<file path="src/rtl/adder_seq_pkg.sv">
// Shared types and defaults for the adder operand sequencer.
package adder_seq_pkg;

  typedef enum logic [2:0] {
    IDLE   = 3'd0,
    SEND_A = 3'd1,
    SEND_B = 3'd2,
    WAIT   = 3'd3,
    HOLD   = 3'd4
  } state_t;

  localparam int DEF_WIDTH       = 8;
  localparam int DEF_WAIT_CYCLES = 2;
  localparam int DEF_CNT_W       = 8;

  // A zero-cycle wait still needs a one-bit counter so the port widths stay legal.
  function automatic int wait_cnt_w(input int wait_cycles);
    return (wait_cycles > 0) ? $clog2(wait_cycles + 1) : 1;
  endfunction

endpackage

</file>
<file path="src/rtl/adder_operand_sequencer.sv">
// Host-to-adder operand sequencer: takes an (A,B) pair, beats A then B onto the
// adder bus, waits the adder latency, captures the result and hands it back.
module adder_operand_sequencer
  import adder_seq_pkg::*;
#(
  parameter int WIDTH       = DEF_WIDTH,
  parameter int WAIT_CYCLES = DEF_WAIT_CYCLES,
  parameter int CNT_W       = DEF_CNT_W
) (
  input  logic             clk,
  input  logic             reset,
  input  logic             in_valid,
  output logic             in_ready,
  input  logic [WIDTH-1:0] in_a,
  input  logic [WIDTH-1:0] in_b,
  output logic [WIDTH-1:0] adder_a,
  output logic             adder_ena,
  input  logic [WIDTH-1:0] adder_z,
  output logic             res_valid,
  input  logic             res_ready,
  output logic [WIDTH-1:0] res_data,
  output logic [CNT_W-1:0] op_count
);

  localparam int WC_W = wait_cnt_w(WAIT_CYCLES);
  localparam logic [WC_W-1:0] WC_LOAD = WC_W'((WAIT_CYCLES > 0) ? WAIT_CYCLES - 1 : 0);

  state_t           state_q, state_d;
  logic [WC_W-1:0]  cnt_q, cnt_d;
  logic [WIDTH-1:0] b_q, b_d;
  logic [WIDTH-1:0] adder_a_q, adder_a_d;
  logic             adder_ena_q, adder_ena_d;
  logic             res_valid_q, res_valid_d;
  logic [WIDTH-1:0] res_data_q, res_data_d;
  logic [CNT_W-1:0] op_count_q, op_count_d;
  logic             accept;
  logic             capture;
  logic             deliver;

  assign accept  = (state_q == IDLE) && in_valid;
  // The result is sampled on the edge that leaves the wait window (or SEND_B when there is none).
  assign capture = ((state_q == SEND_B) && (WAIT_CYCLES == 0)) ||
                   ((state_q == WAIT) && (cnt_q == '0));
  assign deliver = (state_q == HOLD) && res_valid_q && res_ready;

  always_ff @(posedge clk or posedge reset) begin
    if (reset) begin
      state_q <= IDLE;
      cnt_q   <= '0;
    end else begin
      state_q <= state_d;
      cnt_q   <= cnt_d;
    end
  end

  always_comb begin
    state_d = state_q;
    cnt_d   = cnt_q;
    b_d     = b_q;
    case (state_q)
      IDLE: begin
        if (accept) begin
          state_d = SEND_A;
          b_d     = in_b;
        end
      end
      SEND_A: state_d = SEND_B;
      SEND_B: begin
        if (WAIT_CYCLES == 0) begin
          state_d = HOLD;
        end else begin
          state_d = WAIT;
          cnt_d   = WC_LOAD;
        end
      end
      WAIT: begin
        if (cnt_q == '0) state_d = HOLD;
        else             cnt_d   = cnt_q - WC_W'(1);
      end
      HOLD: begin
        if (deliver) state_d = IDLE;
      end
      default: state_d = IDLE;
    endcase
  end

  // Outputs are registered, so each is computed for the state being entered.
  always_comb begin
    adder_a_d   = '0;
    adder_ena_d = 1'b0;
    res_valid_d = res_valid_q;
    res_data_d  = res_data_q;
    op_count_d  = op_count_q;
    if (accept) begin
      adder_a_d   = in_a;
      adder_ena_d = 1'b1;
    end else if (state_q == SEND_A) begin
      adder_a_d   = b_q;
      adder_ena_d = 1'b1;
    end
    if (capture) begin
      res_valid_d = 1'b1;
      res_data_d  = adder_z;
    end
    if (deliver) begin
      res_valid_d = 1'b0;
      op_count_d  = op_count_q + CNT_W'(1);
    end
  end

  always_ff @(posedge clk or posedge reset) begin
    if (reset) begin
      adder_a_q   <= '0;
      adder_ena_q <= 1'b0;
      res_valid_q <= 1'b0;
      res_data_q  <= '0;
      op_count_q  <= '0;
    end else begin
      adder_a_q   <= adder_a_d;
      adder_ena_q <= adder_ena_d;
      res_valid_q <= res_valid_d;
      res_data_q  <= res_data_d;
      op_count_q  <= op_count_d;
    end
  end

  always_ff @(posedge clk) begin
    b_q <= b_d;
  end

  assign in_ready  = (state_q == IDLE);
  assign adder_a   = adder_a_q;
  assign adder_ena = adder_ena_q;
  assign res_valid = res_valid_q;
  assign res_data  = res_data_q;
  assign op_count  = op_count_q;

endmodule

</file>
<file path="config.mk">
export PLATFORM = ihp-sg13g2
export DESIGN_NAME = adder_operand_sequencer
export DESIGN_NICKNAME = d
export VERILOG_FILES = /design/src/rtl/adder_seq_pkg.sv /design/src/rtl/adder_operand_sequencer.sv
export SDC_FILE = /design/constraint.sdc
export NUM_CORES = 1
export LEC_CHECK = 0
export BUFFER_PORTS_ARGS = -buffer_cell sg13g2_buf_2
export CAP_MARGIN = 20
export CORE_ASPECT_RATIO = 1.2
export CORE_UTILIZATION = 30
export CTS_CLUSTER_DIAMETER = 40
export DETAILED_ROUTE_END_ITERATION = 12
export SYNTH_ARGS = -nofsm -noshare
export SYNTH_HDL_FRONTEND = slang
export SYNTH_SLANG_ARGS = --single-unit
</file>
<file path="constraint.sdc">
create_clock -name clk -period 1.2 [get_ports clk]
set_input_delay 0.24 -clock clk [delete_from_list [all_inputs] [get_ports clk]]
set_output_delay 0.24 -clock clk [all_outputs]
set_load 0.02 [all_outputs]
</file>
==> impl_metrics.tcl, run 1 <==
set metrics [dict create \
    status "finished clean" \
    max_freq_mhz 895 \
    worstReg2RegStart "state_q[2]" \
    drt_wl_total_mm 5.16 \
    syn_area_um2 3030 \
    p_leak_nw 392 \
    critPathBufInv 3 \
    synth_cells 137 \
    die_w_um 127 \
    crit_cells 4 \
    wl_per_cell_um 24.0 \
    tightest_slew_ns 0.273 \
    layout_common_cells "buf_2 (55), dfrbpq_1 (38), mux2_1 (16), inv_1 (13), o21ai_1 (12)" \
    yosysSeqAreaShare_pct 63.1 \
    finalHoldViolCount 0 \
    core.rowCount 28 \
    via_count 1156 \
    setup_viol 0 \
    clk_latency_ns 0.22 \
    finalInstanceArea_um2 3700 \
    synthDistinctLibCells 27 \
    final_antenna_net_count 0 \
    tap_cells 0 \
    drv_fanout 0 \
    end_kind "output port" \
    place_congestion 0.503 \
    cpLargestDelayFamily "buffers and inverters" \
    irDropWorstVdd_v 0.00859 \
    gr-total-overflow 0 \
    post-route-min-period_ns 1.12 \
    crit_type "flip-flop to output port" \
    grtUsageTotal_pct 4.08 \
    io_buffer_count 54 \
    holdBufCountCts 0 \
    skew_ns 0.00405 \
    dr_wl_metal3_mm 2.39 \
    cp-startpoint "state_q[2]" \
    syn2layout_area_growth_pct 22.3 \
    finalCritPeriodShare_pct 93.1 \
    fin_ws_ns 0.0826 \
    clockBufferDepth 2 \
    core_area_um2 9650 \
    die_h_um 145 \
    clock_sinks 39 \
    min_path_type "input pin to flip-flop" \
    wl_metal2_mm 2.70 \
    worstSetupEndpoint "in_ready" \
    ios 55 \
    start_kind "flip-flop" \
    reg2reg_slack_ns 0.11 \
    dieArea_um2 18400 \
    antenna_found_initial 0 \
    grt_pass1_wl_mm 7.96 \
    grt_max_degree 9 \
    cts_root_buffer "buf_4" \
    path_max_fanout 8 \
    max_stage_delay_ns 0.20 \
    viasPerCell 5.38 \
    htree_levels 3 \
    place_ws_ns 0.131 \
    p_per_area_nw_per_um2 1200 \
    final_common_cell "buf_2" \
    reg2reg_to "b_q[0]" \
    crit_arrival_ns 0.88 \
    cts_buffers 9 \
    drive_gt1_share_pct 31.6 \
    place_hpwl_mm 4.17 \
    syn_area_per_cell_um2 22.1 \
    metal4_length_um 73 \
    rr_worst_depth 6 \
    initial_core_util_pct 31.4 \
    drcViolationCount 0 \
    n_antenna_cell 0 \
    ys_ff_latch 39 \
    critPathRequiredTime_ns 0.96 \
    crit_chain "buf_2 -> nor3_2 -> buf_8 -> buf_2" \
    grt_pass1_vias 1225 \
    cts_tree "built" \
    drtPass1Iterations 4 \
    dpl_cell_area_um2 3540 \
    fin_tns_setup_ns 0 \
    maxCapViolCount 0 \
    crit_path_top_delay_cell "dfrbpq_2" \
    final-max-slew-violation-count 0 \
    drt-initial-drc-count 40 \
    yosysWarnings 1 \
    path_clk_slew_ns 0.04 \
    rsz0062_at_grt "false" \
    maxSlewHeadroom_pct 89.1 \
    fin_nets 244 \
    cpMostUsedCell "buf_2" \
]
==> cells by family (layout without fill, tap and decap cells) <==
group	count (synthesis)	after routing	share of synthesized area, %
simple gates	38	38	11.9
xor+xnor	8	8	3.84
other cells	1	8	0.240
mux	16	16	9.59
compound gates	17	17	5.27
buf+inv	18	89	6.00
flops	39	39	63.1
==> registers in the layout (all words and copies together) (netlist names) <==
register / flops
res_valid: 1
op_count: 8
cnt_q: 2
b_q: 8
res_data: 8
state_q: 3
adder_ena: 1
adder_a: 8
==> worst min path at each step <==
stage	startpoint	end	slack [ns]	depth (start not counted)
2_1_floorplan	b_q[0]	adder_a[0]	0.28	2
3_3_place_gp	op_count[7]	op_count[7]	0.27	1
3_5_place_dp	op_count[7]	op_count[7]	0.28	1
4_1_cts	in_a[1]	adder_a[1]	0.18	3
5_1_grt	in_a[1]	adder_a[1]	0.16	3
6_report	in_a[1]	adder_a[1]	0.19	3
==> power breakdown <==
group          total (mW)  internal [mW]  switching, mW
clock network       0.544          0.277          0.267
registers            2.65           2.47          0.181
logic                1.24          0.604          0.633
total                4.43           3.35           1.08
==> what timing repair did <==
item                                    in CTS  in global routing
setup buffers                                1                  0
pin swaps                                    1                  0
endpoints found under the setup margin       1                  1
resized for setup                            1                  2
gates cloned                                 0                  0
==> per-layer routing <==
metal / up-vias / track usage [%] / part of all wire, %
Metal1: 651 / - / -
Metal2: 492 / 9.49 / 52
Metal3: 13 / 7.04 / 46
Metal4: 0 / 0 / 1.4
Metal5: - / 0 / 0
==> area by class of cell <==
type	count	area (µm²)
sequential	39	1910
clock inverter	1	5.44
timing repair buffer	67	602
inverter	12	65.3
clock buffer	9	131
multi-input combinational	79	927
tie	8	58.1
fill	603	5950
==> worst min-delay path, delay by kind of cell <==
family                 cells  cell delay, ns
buffers and inverters      1            0.06
AO/OA/AOI/OAI              1            0.04
AND/OR/NAND/NOR            1            0.04
==> cell usage after synthesis (all sizes together) <==
cell type  number  area (µm²)
nand4           4        43.5
and2            3        27.2
inv            12        65.3
nor3            2        25.4
nand2b          3        27.2
nor2b           2        18.1
nor4            4        43.5
xnor2           4        58.1
nand2           5        39.9
a22oi           1        10.8
mux2           16         290
nand3          11        99.8
dfrbpq         39        1910
a21o            1        12.7
and3            1        12.7
or2             1        9.07
buf             6         116
a21oi           3        27.2
tiehi           1        7.26
o21ai          12         109
nor2            2        14.5
xor2            4        58.1
==> through the flow <==
step	instances	hold WS, ns	utilization [%]	total power, mW
6_report	215	0.190	38.3	4.43
3_5_place_dp	204	0.279	36.7	3.89
5_1_grt	215	0.164	38.3	4.68
2_1_floorplan	144	0.277	-	3.54
4_1_cts	215	0.180	38.2	4.46
3_3_place_gp	204	0.271	36.7	3.87
No activity file was read; power rests on OpenSTA's default activity.
==> run 2, diff against run 1 <==
Settings changed: CORE_MARGIN set to 20, MAX_ROUTING_LAYER set to Metal4.
==> impl_metrics.tcl, run 2 (same netlist as run 1, synthesis figures left out) <==
set metrics [dict create \
    drtPass1Iterations 4 \
    drt_wl_total_mm 5.48 \
    finalCritPeriodShare_pct 93.3 \
    path_clk_slew_ns 0.04 \
    core_area_um2 9650 \
    finalPower_mw 4.42 \
    place_hpwl_mm 4.48 \
    syn2layout_area_growth_pct 22.4 \
    max_freq_mhz 893 \
    die_w_um 132 \
    final_util_pct 38.4 \
    worstReg2RegStart "state_q[0]" \
    place_congestion 0.661 \
    core.rowCount 28 \
    cts_root_buffer "buf_4" \
    grt_pass1_vias 1255 \
    clockBufferDepth 2 \
    drt-initial-drc-count 33 \
    initial_core_util_pct 31.4 \
    grt_max_degree 9 \
    whs_ns 0.189 \
    holdBufCountCts 0 \
    irDropWorstVdd_v 0.00723 \
    skew_ns 0.00403 \
    cts_buffers 9 \
    via_count 1178 \
    wl_per_cell_um 25.4 \
    antenna_found_initial 0 \
    setup_viol 0 \
    cp-startpoint "state_q[0]" \
    drcViolationCount 0 \
    final-max-slew-violation-count 0 \
    worst_hold_startpoint "in_a[4]" \
    maxCapViolCount 0 \
    start_kind "flip-flop" \
    crit_type "flip-flop to output port" \
    end_kind "output port" \
    die_h_um 150 \
    path_max_fanout 7 \
    final_antenna_net_count 0 \
    grtUsageTotal_pct 5.70 \
    drive_gt1_share_pct 32.4 \
    dieArea_um2 19800 \
    min_path_type "input pin to flip-flop" \
    tap_cells 0 \
    status "finished clean" \
    htree_levels 3 \
    tightest_slew_ns 0.258 \
    final_common_cell "buf_2" \
    cts_setup_buffers 0 \
    p_leak_nw 388 \
    post-route-min-period_ns 1.12 \
    grt_pass1_wl_mm 8.45 \
    n_antenna_cell 0 \
    finalHoldViolCount 0 \
    gr-total-overflow 0 \
    drv_fanout 0 \
    fin_nets 245 \
    p_per_area_nw_per_um2 1190 \
    fin_tns_setup_ns 0 \
    clock_sinks 39 \
    cts_tree "built" \
    critPathRequiredTime_ns 0.96 \
    clk_latency_ns 0.22 \
    maxSlewHeadroom_pct 89.7 \
    crit_arrival_ns 0.88 \
    viasPerCell 5.45 \
    io_buffer_count 54 \
    ios 55 \
    rsz0062_at_grt "false" \
    layout_common_cells "buf_2 (58), dfrbpq_1 (39), mux2_1 (16), inv_1 (13), o21ai_1 (12)" \
]
run 2: routing by layer:
layer	global-route usage, %	routed length [µm]	share of wire (%)	vias up
Metal1	-	-	-	652
Metal2	9.32	2780	51	524
Metal3	7.21	2690	49	2
Metal4	0	1	0.018	0
Metal5	-	0	0	-
run 2: final timing paths:
kind	to	slack [ns]	depth (start not counted)
max	in_ready	0.08	3
min	adder_a[4]	0.19	3
max reg2reg	res_data[1]	0.15	4
min reg2reg	op_count[7]	0.28	1
max in group asynchronous	res_valid	0.61	3
min in group asynchronous	res_data[0]	0.35	2
run 2: repair_timing:
action / 4_1_cts / 5_1_grt
hold endpoints to repair: 0 / 0
gates resized for setup: 0 / 2
endpoints found under the setup margin: 0 / 2
run 2: per-stage QoR:
step | std cells | setup slack [ns] | cell area (µm²)
2_1_floorplan | 144 | 0.173 | 3080
3_3_place_gp | 206 | 0.170 | 3560
3_5_place_dp | 206 | 0.101 | 3560
4_1_cts | 216 | 0.0313 | 3700
5_1_grt | 216 | 0.0268 | 3700
6_report | 216 | 0.0804 | 3700
run 2: worst max-delay path, stage by stage, from the launching register on:
cell and delay [ns]:
dfrbpq_1 0.24, nor3_2 0.16, buf_2 0.14, buf_2 0.11
run 2: power breakdown:
group	total, mW	internal, mW	switching (mW)
registers	2.66	2.47	0.190
logic	1.21	0.584	0.624
clock network	0.554	0.277	0.277
total	4.42	3.33	1.09
run 2: cell type report:
cell class                      instances  area [µm²]
Clock inverter                          1        5.44
Fill cell                             624        5950
Tie cell                                8        58.1
Sequential cell                        39        1910
Timing Repair Buffer                   68         606
Multi-Input combinational cell         79         927
Inverter                               12        65.3
Clock buffer                            9         131
==> run 3, diff against run 2 <==
Settings changed: CORE_ASPECT_RATIO 1.2 to not set, CORE_UTILIZATION 30 to 51, PLACE_DENSITY set to 0.81.
==> impl_metrics.tcl, run 3 (same netlist as run 1, synthesis figures left out) <==
set metrics [dict create \
    antenna_found_initial 0 \
    start_kind "flip-flop" \
    final_antenna_net_count 0 \
    fin_nets 243 \
    cts_setup_buffers 0 \
    maxSlewHeadroom_pct 88.4 \
    skew_ns 0.00240 \
    reg2reg_slack_ns 0.09 \
    final-max-slew-violation-count 0 \
    via_count 1199 \
    holdBufCountCts 0 \
    tightest_slew_ns 0.290 \
    cts_tree "built" \
    grt_max_degree 9 \
    final_common_cell "buf_2" \
    drive_gt1_share_pct 30.8 \
    post-route-min-period_ns 1.11 \
    max_freq_mhz 905 \
    drt-initial-drc-count 46 \
    reg2reg_to "op_count[5]" \
    end_kind "flip-flop" \
    crit_type "flip-flop to flip-flop" \
    final_util_pct 66.6 \
    clk_latency_ns 0.22 \
    clock_sinks 39 \
    ios 55 \
    finalHoldViolCount 0 \
    setup_viol 0 \
    p_per_area_nw_per_um2 1200 \
    worstSetupEndpoint "op_count[5]" \
    finalCritPeriodShare_pct 92.1 \
    finalPower_mw 4.42 \
    irDropWorstVdd_v 0.00808 \
    clockBufferDepth 2 \
    p_leak_nw 138 \
    io_buffer_count 54 \
    drv_fanout 0 \
    cts_root_buffer "buf_4" \
    place_hpwl_mm 4.60 \
    path_max_fanout 8 \
    grt_pass1_wl_mm 8.76 \
    cts_buffers 9 \
    layout_common_cells "buf_2 (55), dfrbpq_1 (39), mux2_1 (16), inv_1 (13), o21ai_1 (12)" \
    viasPerCell 5.60 \
    min_path_type "input pin to flip-flop" \
    drt_wl_total_mm 5.55 \
    htree_levels 3 \
    fin_tns_setup_ns 0 \
    core_area_um2 5520 \
    wl_per_cell_um 25.9 \
    path_clk_slew_ns 0.04 \
    gr-total-overflow 0 \
    crit_arrival_ns 1.20 \
    die_w_um 117 \
    worstReg2RegStart "state_q[2]" \
    tap_cells 0 \
    grt_pass1_vias 1319 \
    cts-resized-gates 0 \
    initial_core_util_pct 54.9 \
    status "finished clean" \
    die_h_um 117 \
    syn2layout_area_growth_pct 21.5 \
    rsz0062_at_grt "false" \
    maxCapViolCount 0 \
    grtUsageTotal_pct 8.31 \
    dieArea_um2 13700 \
    rr_worst_depth 3 \
    drtPass1Iterations 4 \
    place_congestion 0.675 \
    core.rowCount 19 \
    cp-startpoint "state_q[2]" \
    n_antenna_cell 0 \
    hold_depth 3 \
    critPathRequiredTime_ns 1.29 \
    drcViolationCount 0 \
]
==> run 3: cell count changes in the layout (fill, tap and decap cells not counted), sizes merged <==
cell,previous run,this run
buf,77,75
==> run 3: how the worst min path moves through the flow <==
stage / endpoint / slack (ns) / startpoint
4_1_cts: adder_a[1] / 0.18 / in_a[1]
6_report: adder_a[1] / 0.19 / in_a[1]
3_3_place_gp: op_count[7] / 0.27 / op_count[7]
2_1_floorplan: adder_a[0] / 0.28 / b_q[0]
3_5_place_dp: op_count[7] / 0.27 / op_count[7]
5_1_grt: adder_a[0] / 0.18 / in_a[0]
==> run 3: final cells by class <==
| cell class | instances | area (µm²) |
|---|---|---|
| Inverter | 12 | 65.3 |
| Timing Repair Buffer | 66 | 579 |
| Fill cell | 265 | 1840 |
| Clock inverter | 1 | 5.44 |
| Tie cell | 8 | 58.1 |
| Sequential cell | 39 | 1910 |
| Multi-Input combinational cell | 79 | 927 |
| Clock buffer | 9 | 131 |
==> run 3: critical path, cell delays in order (launching register included) <==
cell and delay, ns:
dfrbpq_1 0.27, nand4_1 0.31, nor4_1 0.26, xor2_1 0.15
==> run 3: per-stage QoR <==
step                cell area, µm²  setup slack [ns]  hold slack, ns  cells
global route                  3680           0.00379           0.178    214
global placement              3540             0.171           0.269    204
detailed placement            3540             0.120           0.269    204
finish                        3680            0.0947           0.188    214
floorplan                     3080             0.173           0.277    144
CTS                           3680             0.104           0.180    214
==> run 3: where the power goes <==
| part | internal, mW | switching [mW] | total [mW] |
|---|---|---|---|
| combinational | 0.566 | 0.642 | 1.21 |
| clock | 0.277 | 0.269 | 0.546 |
| sequential | 2.47 | 0.194 | 2.66 |
| total | 3.31 | 1.10 | 4.42 |
==> run 3: metal layers <==
metal   vias to the layer above  global-route usage (%)  part of all wire, %  routed length, µm
Metal5                        -                       -                    0                  0
Metal4                        0                       0                  2.5                136
Metal3                       27                    9.52                   44               2440
Metal2                      521                    15.0                   54               2970
Metal1                      651                       -                    -                  -
